--- config.mk ---
export PLATFORM = ihp-sg13g2
export DESIGN_NAME = arty_io_ctrl_flat
export DESIGN_NICKNAME = d
export VERILOG_FILES = /design/src/rtl/arty_io_ctrl_if.sv /design/src/rtl/arty_io_ctrl.sv /design/src/flat_wrapper.sv
export SDC_FILE = /design/constraint.sdc
export NUM_CORES = 1
export LEC_CHECK = 0
export BUFFER_PORTS_ARGS = -buffer_cell sg13g2_buf_2
export CORE_AREA = 25 25 209 212
export CTS_CLUSTER_SIZE = 6
export DETAILED_ROUTE_END_ITERATION = 10
export DIE_AREA = 0 0 234 237
export SYNTH_ARGS = -nofsm -noshare
export SYNTH_HDL_FRONTEND = slang
export SYNTH_SLANG_ARGS = --single-unit
--- constraint.sdc ---
create_clock -name clk -period 5.77 [get_ports clk]
set_input_delay 0.8655 -clock clk [delete_from_list [all_inputs] [get_ports clk]]
set_output_delay 0.8655 -clock clk [all_outputs]
set_load 0.005 [all_outputs]
--- src/rtl/arty_io_ctrl_if.sv ---
// CSR access bundle shared with the core CSR file: request fields from the core,
// combinational read data back from the peripheral.
interface arty_io_ctrl_if;
    logic        csr_enable;
    logic [11:0] csr_addr;
    logic [2:0]  csr_op;
    logic [4:0]  rs1_zimm;
    logic [31:0] rs1_data;
    logic [31:0] csr_data_out;

    modport master (
        output csr_enable, csr_addr, csr_op, rs1_zimm, rs1_data,
        input  csr_data_out
    );

    modport slave (
        input  csr_enable, csr_addr, csr_op, rs1_zimm, rs1_data,
        output csr_data_out
    );
endinterface

--- src/rtl/arty_io_ctrl.sv ---
// Arty board I/O behind three CSRs: LED drive, debounced buttons with sticky press
// events (interrupt source), debounced switches with a sticky change flag.
module arty_io_ctrl #(
    parameter int unsigned DebounceCycles = 20000
) (
    input  logic              clk,
    input  logic              reset,
    arty_io_ctrl_if.slave     csr,
    input  logic [3:0]        btn_i,
    input  logic [3:0]        sw_i,
    output logic [3:0]        led_o,
    output logic              irq_o
);
    localparam int unsigned CntWidth = $clog2(DebounceCycles);
    localparam logic [CntWidth-1:0] CntMax = CntWidth'(DebounceCycles - 1);

    typedef enum logic [2:0] {
        OpRW  = 3'b001,
        OpRS  = 3'b010,
        OpRC  = 3'b011,
        OpRWI = 3'b101,
        OpRSI = 3'b110,
        OpRCI = 3'b111
    } csr_op_e;

    typedef enum logic [11:0] {
        AddrLed = 12'h000,
        AddrBtn = 12'h001,
        AddrSw  = 12'h002
    } csr_addr_e;

    logic [7:0]               sync1_q, sync2_q;
    logic [7:0]               stable_q, stable_d;
    logic [7:0][CntWidth-1:0] cnt_q, cnt_d;
    logic [3:0]               led_q, led_d;
    logic [3:0]               btn_evt_q, btn_evt_d;
    logic                     sw_chg_q, sw_chg_d;

    logic [31:0] operand, old_val, new_val;
    logic        mapped, legal_op, wr_en;
    logic [23:0] unused_new_hi;

    // Bits [3:0] are buttons, [7:4] switches; each bit has its own stability counter.
    always_comb begin
        stable_d = stable_q;
        for (int unsigned i = 0; i < 8; i++) begin
            cnt_d[i] = '0;
            if (sync2_q[i] != stable_q[i]) begin
                if (cnt_q[i] == CntMax) begin
                    stable_d[i] = sync2_q[i];
                end else begin
                    cnt_d[i] = cnt_q[i] + 1'b1;
                end
            end
        end
    end

    always_comb begin
        operand  = csr.csr_op[2] ? {27'b0, csr.rs1_zimm} : csr.rs1_data;
        mapped   = 1'b1;
        old_val  = '0;
        case (csr.csr_addr)
            AddrLed: old_val = {28'b0, led_q};
            AddrBtn: old_val = {24'b0, btn_evt_q, stable_q[3:0]};
            AddrSw:  old_val = {27'b0, sw_chg_q, stable_q[7:4]};
            default: mapped  = 1'b0;
        endcase

        legal_op = 1'b1;
        new_val  = operand;
        case (csr.csr_op)
            OpRW, OpRWI: new_val  = operand;
            OpRS, OpRSI: new_val  = old_val | operand;
            OpRC, OpRCI: new_val  = old_val & ~operand;
            default:     legal_op = 1'b0;
        endcase
        wr_en = csr.csr_enable && mapped && legal_op;
    end

    assign csr.csr_data_out = old_val;
    assign unused_new_hi    = new_val[31:8];

    always_comb begin
        led_d     = led_q;
        btn_evt_d = btn_evt_q;
        sw_chg_d  = sw_chg_q;
        if (wr_en) begin
            case (csr.csr_addr)
                AddrLed: led_d     = new_val[3:0];
                AddrBtn: btn_evt_d = btn_evt_q & new_val[7:4];
                AddrSw:  sw_chg_d  = sw_chg_q & new_val[4];
                default: ;
            endcase
        end
        // Hardware sets are applied after the software clear so a same-cycle edge is kept.
        btn_evt_d = btn_evt_d | (stable_d[3:0] & ~stable_q[3:0]);
        if (stable_d[7:4] != stable_q[7:4]) begin
            sw_chg_d = 1'b1;
        end
    end

    always_ff @(posedge clk or posedge reset) begin
        if (reset) begin
            sync1_q   <= '0;
            sync2_q   <= '0;
            stable_q  <= '0;
            cnt_q     <= '0;
            led_q     <= '0;
            btn_evt_q <= '0;
            sw_chg_q  <= 1'b0;
        end else begin
            sync1_q   <= {sw_i, btn_i};
            sync2_q   <= sync1_q;
            stable_q  <= stable_d;
            cnt_q     <= cnt_d;
            led_q     <= led_d;
            btn_evt_q <= btn_evt_d;
            sw_chg_q  <= sw_chg_d;
        end
    end

    assign led_o = led_q;
    assign irq_o = |btn_evt_q;
endmodule

--- src/flat_wrapper.sv ---
// flat-port wrapper written by rule: the top's interface ports become plain ports
module arty_io_ctrl_flat 
#(
    parameter int unsigned DebounceCycles = 20000
)
  (clk, reset, btn_i, sw_i, led_o, irq_o, csr_csr_enable, csr_csr_addr, csr_csr_op, csr_rs1_zimm, csr_rs1_data, csr_csr_data_out);
  arty_io_ctrl_if csr_i ();
  input  logic clk;
  input  logic reset;
  input  logic [3:0] btn_i;
  input  logic [3:0] sw_i;
  output logic [3:0] led_o;
  output logic irq_o;
  input wire logic [$bits(csr_i.csr_enable)-1:0] csr_csr_enable;
  input wire logic [$bits(csr_i.csr_addr)-1:0] csr_csr_addr;
  input wire logic [$bits(csr_i.csr_op)-1:0] csr_csr_op;
  input wire logic [$bits(csr_i.rs1_zimm)-1:0] csr_rs1_zimm;
  input wire logic [$bits(csr_i.rs1_data)-1:0] csr_rs1_data;
  output wire logic [$bits(csr_i.csr_data_out)-1:0] csr_csr_data_out;
  assign csr_i.csr_enable = csr_csr_enable;
  assign csr_i.csr_addr = csr_csr_addr;
  assign csr_i.csr_op = csr_csr_op;
  assign csr_i.rs1_zimm = csr_rs1_zimm;
  assign csr_i.rs1_data = csr_rs1_data;
  assign csr_csr_data_out = csr_i.csr_data_out;
  arty_io_ctrl #(.DebounceCycles(DebounceCycles)) u_core (.clk(clk), .reset(reset), .csr(csr_i), .btn_i(btn_i), .sw_i(sw_i), .led_o(led_o), .irq_o(irq_o));
endmodule
--- ihp-sg13g2_excerpts/config.mk ---
# From ihp-sg13g2/config.mk (excerpt)
# A value set with ?= is a default, which the design's own settings replace.
export DONT_USE_CELLS += \
sg13g2_lgcp_1 \
sg13g2_sighold \
sg13g2_slgcp_1 \
sg13g2_dfrbp_2
export IO_PLACER_V ?= Metal2
export IO_PLACER_H ?= Metal3
export CORE_MARGIN ?= 17.5
export PLACE_DENSITY ?= 0.65
export MIN_ROUTING_LAYER    ?= Metal2
export MAX_ROUTING_LAYER    ?= Metal5
--- ihp-sg13g2_excerpts/tech.lef ---
# From ihp-sg13g2/lef/sg13g2_tech.lef (excerpt)
LAYER Metal1
  TYPE ROUTING ;
  DIRECTION HORIZONTAL ;
  PITCH 0.42 ;
  WIDTH 0.16 ;
END Metal1
LAYER Metal2
  TYPE ROUTING ;
  DIRECTION VERTICAL ;
  PITCH 0.48 ;
  WIDTH 0.20 ;
END Metal2
LAYER Metal3
  TYPE ROUTING ;
  DIRECTION HORIZONTAL ;
  PITCH 0.42 ;
  WIDTH 0.20 ;
END Metal3
LAYER Metal4
  TYPE ROUTING ;
  DIRECTION VERTICAL ;
  PITCH 0.48 ;
  WIDTH 0.20 ;
END Metal4
LAYER Metal5
  TYPE ROUTING ;
  DIRECTION HORIZONTAL ;
  PITCH 0.42 ;
  WIDTH 0.20 ;
END Metal5
# From ihp-sg13g2/lef/sg13g2_stdcell.lef (excerpt)
SITE CoreSite
  CLASS CORE ;
  SIZE 0.48 BY 3.78 ;
END CoreSite
--- ihp-sg13g2_excerpts/setRC.tcl ---
# From ihp-sg13g2/setRC.tcl (excerpt)
# Resistance in kohm and capacitance in pF, per um of wire. Final timing uses extracted values instead.
set_layer_rc -layer Metal2 -resistance 2.53519E-03 -capacitance 1.69121E-04
set_layer_rc -layer Metal3 -resistance 1.54329E-03 -capacitance 1.82832E-04
set_layer_rc -layer Metal4 -resistance 6.31424E-04 -capacitance 1.66454E-04
set_layer_rc -layer Metal5 -resistance 6.84051E-04 -capacitance 8.57431E-05
set_wire_rc -signal -resistance 2.07259E-03 -capacitance 1.73072E-04
set_wire_rc -clock -resistance 2.48603E-03 -capacitance 1.44812E-04
--- ihp-sg13g2_excerpts/cells.lib ---
/* Parts of the Liberty data used for synthesis and timing (excerpt, values as in the source). It
   holds, for a selection of cell families, the type with the most instances after synthesis of run
   1. It also covers part of the worst setup path after layout of run 1. Delay tables are given for
   some arcs of that path, cut to the rows and columns near its slews and loads. Everything else is
   left out. */
/* ihp-sg13g2/lib/sg13g2_stdcell_typ_1p20V_25C.lib */
library (sg13g2_stdcell_typ_1p20V_25C) {
  delay_model : table_lookup;
  capacitive_load_unit (1,pf);
  leakage_power_unit : "1pW";
  time_unit : "1ns";
  voltage_unit : "1V";
  nom_temperature : 25;
  nom_voltage : 1.2;
  operating_conditions (sg13g2_stdcell_typ_1p20V_25C) {
    process : 1;
    temperature : 25;
    voltage : 1.2;
  }
  lu_table_template (TIMING_DELAY_7x7ds1) {
    variable_1 : input_net_transition;
    variable_2 : total_output_net_capacitance;
  }
  cell (sg13g2_buf_2) {
    area : 9.072;
    pin (X) {
      direction : "output";
      function : "A";
      timing () {
        related_pin : "A";
        timing_sense : positive_unate;
        timing_type : combinational;
        cell_rise (TIMING_DELAY_7x7ds1) {
          index_1 ("0.0186, 0.0966, 0.174");
          index_2 ("0.001, 0.0468");
          values ( \
            "0.0560683, 0.126202", \
            "0.0935084, 0.164723", \
            "0.117733, 0.190429" \
          );
        }
        cell_fall (TIMING_DELAY_7x7ds1) {
          index_1 ("0.0186, 0.0966");
          index_2 ("0.001, 0.0468");
          values ( \
            "0.0610477, 0.122568", \
            "0.0973287, 0.160149" \
          );
        }
      }
    }
    pin (A) {
      direction : "input";
      capacitance : 0.00261926;
    }
  }
  cell (sg13g2_dfrbpq_1) {
    area : 48.9888;
    cell_leakage_power : 510.516;
    pin (Q) {
      direction : "output";
      function : "IQ";
    }
    pin (CLK) {
      direction : "input";
      capacitance : 0.00276968;
    }
    pin (D) {
      direction : "input";
      capacitance : 0.00141962;
    }
    pin (RESET_B) {
      direction : "input";
      capacitance : 0.00508666;
    }
    ff (IQ,IQN) {
      clear : "RESET_B'";
      clocked_on : "CLK";
      next_state : "D";
    }
  }
  cell (sg13g2_nor2_1) {
    area : 7.2576;
    cell_leakage_power : 82.9235;
    pin (Y) {
      direction : "output";
      function : "!(A+B)";
      timing () {
        related_pin : "A";
        timing_sense : negative_unate;
        timing_type : combinational;
        cell_rise (TIMING_DELAY_7x7ds1) {
          index_1 ("0.0186, 0.0966, 0.174");
          index_2 ("0.001, 0.0234");
          values ( \
            "0.0419479, 0.172917", \
            "0.0656106, 0.20404", \
            "0.078468, 0.231196" \
          );
        }
      }
    }
    pin (A) {
      direction : "input";
      capacitance : 0.00304068;
    }
    pin (B) {
      direction : "input";
      capacitance : 0.00291906;
    }
  }
  cell (sg13g2_or3_1) {
    area : 12.7008;
    pin (X) {
      direction : "output";
      function : "(A+B+C)";
      timing () {
        related_pin : "B";
        timing_sense : positive_unate;
        timing_type : combinational;
        cell_fall (TIMING_DELAY_7x7ds1) {
          index_1 ("0.0186, 0.0966, 0.174");
          index_2 ("0.0234, 0.039, 0.0648");
          values ( \
            "0.203094, 0.240933, 0.300179", \
            "0.231527, 0.269774, 0.328907", \
            "0.254006, 0.292505, 0.351961" \
          );
        }
      }
    }
    pin (A) {
      direction : "input";
      capacitance : 0.00259423;
    }
    pin (B) {
      direction : "input";
      capacitance : 0.00252763;
    }
    pin (C) {
      direction : "input";
      capacitance : 0.00240308;
    }
  }
  cell (sg13g2_xor2_1) {
    area : 14.5152;
    cell_leakage_power : 184.817;
    pin (X) {
      direction : "output";
      function : "(A^B)";
    }
    pin (A) {
      direction : "input";
      capacitance : 0.00574527;
    }
    pin (B) {
      direction : "input";
      capacitance : 0.00513561;
    }
  }
}
**After elaboration in Yosys (flattened, before gate mapping)**

Cells that the tools add are included.

- Register bits after elaboration: 153
- Bits of input ports: 63
- Output and inout port bits: 37
- Word-level logic and storage cells: 109

- Add/subtract/negate cells: 8
- Equal/unequal tests: 25
- Muxes and demuxes: 42
- Bitwise operators: 8
- Reduce and logical (&&, ||, !) cells: 12

Operators by type and width:

| cell | count |
|---|---|
| $mux W15 | 16 |
| $add A15 B1 Y15 const B | 8 |
| $eq A15 B15 Y1 const B | 8 |
| $pmux W8 S3 | 1 |
| $mux W1 | 21 |
| $pmux W8 S2 | 1 |
| $eq A12 B1 Y1 const B | 1 |
| $eq A12 B2 Y1 const B | 1 |
| $logic_not A12 Y1 | 1 |
| $eq A3 B3 Y1 const B | 3 |
| $and A4 B4 Y4 | 2 |
| $and A8 B8 Y8 | 1 |
| $mux W4 | 2 |
| $mux W8 | 1 |
| $ne A1 B1 Y1 | 8 |
| $not A8 Y8 | 1 |
| $or A8 B8 Y8 | 1 |
| $eq A3 B2 Y1 const B | 2 |
| $reduce_or A6 Y1 | 1 |
| $ne A4 B4 Y1 | 1 |
| $not A4 Y4 | 1 |
| $or A4 B4 Y4 | 1 |
| $reduce_and A2 Y1 | 2 |
| $reduce_bool A2 Y1 | 2 |
| other kinds (6) | 8 |

**Logic depth before layout (Yosys ltp)**

Gate-level depths: netlist of run 1.

- Word-level depth: 8
- Depth in mapped cells: 8
- Mapped depth without buffers: 5

**Worst setup path before layout of run 1**

Ideal clock, no wire load.

- Path kind: in2out
- Start point: input csr_csr_addr[2]
- End point: output csr_csr_data_out[0]
- Arrival time: 1.402 ns
- Required time: 4.905 ns
- Setup slack: 3.503 ns
- Cell stages on the path: 4
- Path buffers: 1
- Cells stage by stage: or4_1 > or3_1 > buf_4 > nor2_1

- Cells in the longest elaborated chain, start to end: 2
- Elaborated cells on any way between the ends: 4
- Those cells by class: eq/ne (2); mux (1); reduce/logical (1)

Ends and longest elaborated chain:

| what | RTL line | text |
|---|---|---|
| start, declared | flat_wrapper.sv:15 | `input wire logic [$bits(csr_i.csr_addr)-1:0] csr_csr_addr;` |
| $eq A12 B2 Y1 (tied with other cells) | arty_io_ctrl.sv:62 | `case (csr.csr_addr)` |
| $pmux W8 S3 (*) | arty_io_ctrl.sv:62 |  |
| end, declared | flat_wrapper.sv:19 | `output wire logic [$bits(csr_i.csr_data_out)-1:0] csr_csr_data_out;` |

Mark *: on every way between the ends. The rest lies on a longest branch, timed or not.

**Worst setup path after layout of run 1**

- Start point: input csr_csr_addr[2]
- End point: output csr_csr_data_out[1]

Same word-level chain as after synthesis.

**Use of the excerpt's cells after synthesis of run 1**

Cells by type:

| cell type | count | total area (um^2) |
|---|---|---|
| dfrbpq_1 | 153 | 7495.3 |
| nor2_1 | 139 | 1008.8 |
| xor2_1 | 74 | 1074.1 |
| buf_2 | 3 | 27.2 |
| or3_1 | 2 | 25.4 |
| types not in the excerpt (26) | 361 | 3731.9 |
| all cells | 732 | 13362.7 |

**Worst setup path after layout of run 1, arc by arc**

Extracted parasitics: loads include the wires, and delays are computed at the effective capacitance, not at the whole load.

- Path kind: in2out
- Input arrival: 0.8655 ns

Arc by arc:

| cell type | timing arc | edge in and out | input wire delay (ns) | slew at the input (ns) | fanout | load (pF) | cell delay (ns) |
|---|---|---|---|---|---|---|---|
| buf_2 | A to X | fall to fall | 0.0000 | 0.0001 | 1 | 0.0040 | 0.0565 |
| or4_1 | A to X | fall to fall | 0.0000 | 0.0193 | 2 | 0.0107 | 0.2240 |
| or3_1 | B to X | fall to fall | 0.0001 | 0.0651 | 5 | 0.0244 | 0.2222 |
| buf_1 | A to X | fall to fall | 0.0005 | 0.0956 | 5 | 0.0321 | 0.1606 |
| nor2_1 | A to Y | fall to rise | 0.0011 | 0.1053 | 1 | 0.0139 | 0.1477 |
| buf_2 | A to X | rise to rise | 0.0003 | 0.1365 | 1 | 0.0077 | 0.1164 |

- Arrival time: 1.7952 ns
- Required time: 4.9045 ns
- Setup slack: 3.1093 ns

==> results of run 1 <==
sequential cells by signal (all words and copies together), names as in the netlist:
register          cells
u_core.led_o          4
u_core.stable_q       8
u_core.cnt_q        120
u_core.sw_chg_q       1
u_core.sync2_q        8
u_core.sync1_q        8
u_core.btn_evt_q      4
path summary, 6_finish.rpt:
| path | start | end | slack, ns |
|---|---|---|---|
| max | csr_csr_addr[2] | csr_csr_data_out[1] | 3.11 |
| min | u_core.sync1_q[4] | u_core.sync2_q[4] | 0.19 |
| max reg2reg | u_core.cnt_q[90] | u_core.cnt_q[104] | 4.48 |
| min reg2reg | u_core.sync1_q[4] | u_core.sync2_q[4] | 0.19 |
| max in group asynchronous | reset | u_core.cnt_q[35] | 3.81 |
| min in group asynchronous | reset | u_core.sync1_q[6] | 0.81 |
routing by layer:
metal	part of all wire [%]	vias to the layer above	track usage [%]
Metal5	0.024	-	0
Metal4	1.1	2	0
Metal3	39	55	7.34
Metal2	60	2205	14.0
Metal1	-	2707	-
cell usage in the layout (no fill, tap or decap), types with 15 or more instances in the layout:
master	netlist	final
nand2_1	37	37
inv_1	14	21
xor2_1	74	74
nand3_1	40	40
buf_16	0	16
nand4_1	30	30
tielo	1	24
buf_1	56	34
nor2_1	139	139
buf_2	3	51
xnor2_1	48	48
buf_8	0	33
dfrbpq_1	153	153
o21ai_1	15	15
cell families (layout without fill, tap and decap cells):
family	after synthesis	after routing	share of synthesized area [%]
other cells	1	24	0.0543
xor+xnor	122	122	13.3
buf+inv	75	155	4.03
compound gates	30	30	2.16
flops	153	153	56.1
simple gates	337	337	22.5
mux	14	14	1.90
area by class of cell:
type | count | area [µm²]
sequential | 153 | 7500
clock inverter | 7 | 38.1
multi-input combinational | 503 | 5320
timing repair buffer | 85 | 709
fill | 1966 | 18600
inverter | 14 | 76.2
tie | 24 | 174
clock buffer | 49 | 1500
stage by stage:
step	instance area, µm²	worst slack (ns)	util, %	power, µW
3_3_place_gp	13800	3.09	40.6	1530
4_1_cts	15300	3.08	45.1	2720
5_1_grt	15300	3.01	45.1	2780
3_5_place_dp	13800	3.09	40.6	1530
2_1_floorplan	13500	2.09	-	1520
6_report	15300	3.11	45.1	2700
worst register-to-register path, stage by stage, from the launching register on:
cell      delay (ns)
dfrbpq_1        0.22
and4_1          0.23
nand4_1         0.30
nor4_1          0.24
xnor2_1         0.13
nor2_1          0.05
power by group:
group / switching [µW] / internal (µW)
Clock: 355 / 825
Sequential: 11.3 / 1450
Combinational: 38.1 / 23.9
Total: 404 / 2300
==> run_results.csv, run 1 <==
group,metric,value,unit
run_status,status,"complete, but fails checks",
run_status,violations,"fanout limit",
synth,synth.top_cell.area_share,56.1,%
timing,slew_headroom,88.5,%
floorplanning,placementRows,49,
timing,drv_fanout,1,
synth,ys_seq_elements,153,
placed_design,place.gp.congestion,0.484,
timing,period_minus_slack,2.66,ns
timing,maxSlewViolCount,0,
grt,grt_first_pass_wirelength,32.8,mm
worst_hold_path,hold_depth,0,
detailed_routing,postRouteAntennaNets,0,
setup_path,cp_max_fo,5,
setup_path,r2r_cells,5,
floorplanning,ios,100,
setup_path,worstPathArrival,1.80,ns
setup_path,crit_chain,"buf_2, or4_1, or3_1, buf_1, nor2_1, buf_2",
clocking,cts_setup_buffers,0,
synth,syn_area,0.0134,mm²
run,maxCapViolCount,0,
timing,fin_crit_sh,46.1,%
setup_path,cpMaxStageDelayCell,"or4_1",
floorplanning,die_x,234,µm
synth,seq_area_frac_synth,56.1,%
power,vdd_drop_max,4.66,mV
floorplanning,nWellTaps,0,
synth,synth.avg_cell_area,18.3,µm²
timing,fmax,0.376,GHz
setup_path,crit_required,4.90,ns
detailed_routing,route.metal4.wl,233,µm
detailed_routing,drt_iter0_markers,247,
timing,worstMarginPinSlew,0.288,ns
floorplanning,die_y,237,µm
detailed_routing,avgRoutedWirePerCell,25.1,µm
timing,finalHoldViolCount,0,
finish,syn_to_final_growth,14.6,%
clocking,cts_resized,0,
grt,grt-ovfl-total,0,
timing,setup_viol,0,
timing,clock_skew,0.00597,ns
floorplanning,die_area,0.0555,mm²
detailed_routing,route.vias.total,4969,
finish,nNetsFinal,893,
placed_design,dpl.hpwl,15.5,mm
setup_path,cp_slowest_stage_delay,0.22,ns
synth,synth_common_cells,"153 x dfrbpq_1, 139 x nor2_1, 74 x xor2_1",
grt,grt_start_max_net_pins,17,
synth,synth_top_area_cell,"dfrbpq_1",
setup_path,crit_top_cell,"buf_2",
placed_design,port_buffers,51,
clocking,cts_made_buffers,49,
worst_hold_path,hold_path.class,"reg2reg",
grt,antenna_found_initial,0,
timing,setup_tns,0,ns
clocking,clk_path_buf_depth,3,
timing,hold_ws,0.191,ns
clocking,ctsHoldBuffers,0,
power,p_per_area,176,mW/mm²
finish,fin_cells,835,
finish,antenna_cells,0,
setup_path,crit_family,"simple AND/OR/NAND/NOR gates",
setup_path,path_buf_inv,3,
setup_path,path_class,"in2out",
detailed_routing,drt_first_pass_iters,4,
clocking,cts_max_level,5,
detailed_routing,wl_metal3,8.19,mm
setup_path,crit_cells,6,
clocking,insertion_delay,0.37,ns
clocking,path_clk_slew,0.02,ns
clocking,tritoncts,"built",
detailed_routing,route.detailed.drc,0,
synth,synth_ff_type,"dfrbpq_1",
detailed_routing,metal2_length,12.5,mm
floorplanning,coreArea,0.0340,mm²
timing,rsz0062_at_grt,"no",
grt,grt_use_total,5.14,%
grt,first_global_vias,5093,
detailed_routing,routed_wl,20.9,mm
power,leakage,1.25,µW
synth,synth_cells,732,
placed_design,dp.cells,779,
detailed_routing,via_per_inst,5.95,
floorplanning,initial_core_util,39.3,%
finish,drive_gt1_share,13.1,%
clocking,cts_num_sinks,153,
clocking,cts_root_buffer,"buf_8",
synth,post-synth-top-count-cell,"dfrbpq_1",
synth,ys_warn_count,1,
synth,synth_cell_type_count,31,
setup_path,cp-end-kind,"primary output",
setup_path,cp-start-kind,"input port",
synth,ys_top_cells_by_area,"dfrbpq_1 56%, xor2_1 8.0%, nor2_1 7.5%, xnor2_1 5.2%, buf_1 3.0%",
Power figures use the tool's default switching activity.
==> inputs of run 2 (changes only) <==
clock period = 2.5 ns   (was 5.77 ns; I/O delays follow)
==> run 2 against run 1 <==
Effect of this change: the flow still finishes with violations (fanout limit); critical path type unchanged; wire length decreased by 0.56%; clock power increased by 130%; hold slack worse by 0.097 ns; largest cell class unchanged; largest power group unchanged; highest routed layer is now Metal4; first-iteration DRC count down 42%.
==> run_results.csv, run 2 (synthesis gave the netlist of run 1 again) <==
group,metric,value,unit
grt,first_global_vias,5145,
floorplanning,initial_core_util,39.3,%
clocking,cts_resized,0,
setup_path,r2r_slack,1.19,ns
placed_design,dp_slack,0.771,ns
setup_path,cp-end-kind,"primary output",
timing,hold_ws,0.0939,ns
clocking,tritoncts,"built",
setup_path,path_class,"in2out",
detailed_routing,drt_first_pass_iters,4,
setup_path,cp_max_fo,7,
power,p_per_area,407,mW/mm²
detailed_routing,routed_wl,20.8,mm
finish,fin_cells,837,
worst_hold_path,min_from,"btn_i[3]",
placed_design,dpl.hpwl,15.7,mm
finish,nFillCells,1968,
floorplanning,nWellTaps,0,
clocking,cts_setup_buffers,0,
run_status,status,"complete, but fails checks",
grt,grt_start_max_net_pins,17,
grt,antenna_found_initial,0,
clocking,cts_made_buffers,49,
floorplanning,coreArea,0.0340,mm²
clocking,ctsHoldBuffers,0,
finish,regMostFlops,"u_core.cnt_q",
timing,rsz0062_at_grt,"no",
setup_path,r2r_cells,5,
timing,setup_ws,0.832,ns
setup_path,worstPathArrival,1.29,ns
placed_design,dp.cells,781,
worst_hold_path,hold_depth,1,
timing,drv_fanout,1,
finish,antenna_cells,0,
clocking,cts_num_sinks,153,
timing,finalHoldViolCount,0,
timing,setup_viol,0,
floorplanning,die_x,234,µm
setup_path,cp-start-kind,"input port",
finish,most-common-layout-cells,"153 x dfrbpq_1, 139 x nor2_1, 74 x xor2_1",
clocking,clk_path_buf_depth,3,
power,p_total,6240,µW
finish,largest_register_ffs,120,
setup_path,regToRegStartpoint,"u_core.cnt_q[90]",
finish,final_common_cell,"dfrbpq_1",
setup_path,reg2reg_to,"u_core.cnt_q[104]",
run,maxCapViolCount,0,
grt,grt-ovfl-total,0,
detailed_routing,drt_iter0_markers,144,
finish,syn_to_final_growth,14.8,%
detailed_routing,avgRoutedWirePerCell,24.9,µm
grt,grt_first_pass_wirelength,33.0,mm
finish,drive_gt1_share,13.3,%
finish,multi_input_area,0.00532,mm²
clocking,cts_max_level,5,
power,vdd_drop_max,4.66,mV
clocking,path_clk_slew,0.02,ns
finish,sequential_cell_area,0.00750,mm²
timing,fin_crit_sh,66.7,%
floorplanning,die_area,0.0555,mm²
timing,worstMarginPinSlew,0.318,ns
placed_design,port_buffers,51,
detailed_routing,route.detailed.drc,0,
timing,period_minus_slack,1.67,ns
setup_path,crit_required,2.12,ns
detailed_routing,route.vias.total,4841,
floorplanning,die_y,237,µm
floorplanning,placementRows,49,
detailed_routing,via_per_inst,5.78,
timing,setup_tns,0,ns
worst_hold_path,min_to,"u_core.sync1_q[3]",
power,leakage,1.25,µW
timing,clock_skew,0.00463,ns
placed_design,place.gp.congestion,0.488,
detailed_routing,postRouteAntennaNets,0,
finish,nNetsFinal,895,
run_status,violations,"fanout limit",
grt,grt_use_total,5.13,%
timing,slew_headroom,87.3,%
timing,fmax,0.599,GHz
clocking,cts_root_buffer,"buf_8",
worst_hold_path,hold_path.class,"in2reg",
floorplanning,ios,100,
clocking,insertion_delay,0.37,ns
timing,maxSlewViolCount,0,
run 2: changes by cell type in the layout (fill, tap and decap cells not counted), sizes merged:
cell	previous run	this run
buf	134	136
run 2: report_power, final:
group | switching (µW) | total, µW | internal [µW]
Clock | 819 | 2720 | 1900
Sequential | 26.8 | 3370 | 3340
Combinational | 88.4 | 145 | 56.0
run 2: how the worst max path moves through the flow:
stage	cells after the start	slack (ns)	startpoint	to
2_1_floorplan	1	0.59	reset	u_core.btn_evt_q[0]
3_3_place_gp	7	0.77	csr_csr_addr[2]	u_core.led_o[3]
3_5_place_dp	7	0.77	csr_csr_addr[2]	u_core.led_o[3]
4_1_cts	6	0.81	csr_csr_addr[2]	csr_csr_data_out[0]
5_1_grt	6	0.75	csr_csr_addr[2]	csr_csr_data_out[1]
6_report	6	0.83	csr_csr_addr[2]	csr_csr_data_out[1]
run 2: layer usage:
metal   part of all wire, %  vias to the layer above  global-route usage, %  wire length, µm
Metal1                    -                     2716                      -                -
Metal2                   60                     2113                   13.6            12500
Metal3                   39                       12                   7.60             8200
Metal4                 0.41                        0                 0.0160               86
Metal5                    0                        -                      0                0
run 2: area by class of cell:
type	count	share of cell area, %
inverters	14	0.509
flip-flops and latches	153	48.9
multi-input cells	503	34.7
tie cells	24	1.14
clock inverters	7	0.248
repair buffers	87	4.73
clock buffers	49	9.81
run 2: per-stage QoR:
step	instance area, µm²	utilization (%)
2_1_floorplan	13500	-
3_3_place_gp	13800	40.6
6_report	15300	45.2
4_1_cts	15300	45.2
3_5_place_dp	13800	40.6
5_1_grt	15300	45.2
run 2: critical path, cell delays in order:
cell and delay, ns:
buf_2 0.06, or4_1 0.22, or3_1 0.20, buf_1 0.17, nor2_1 0.16, buf_2 0.12
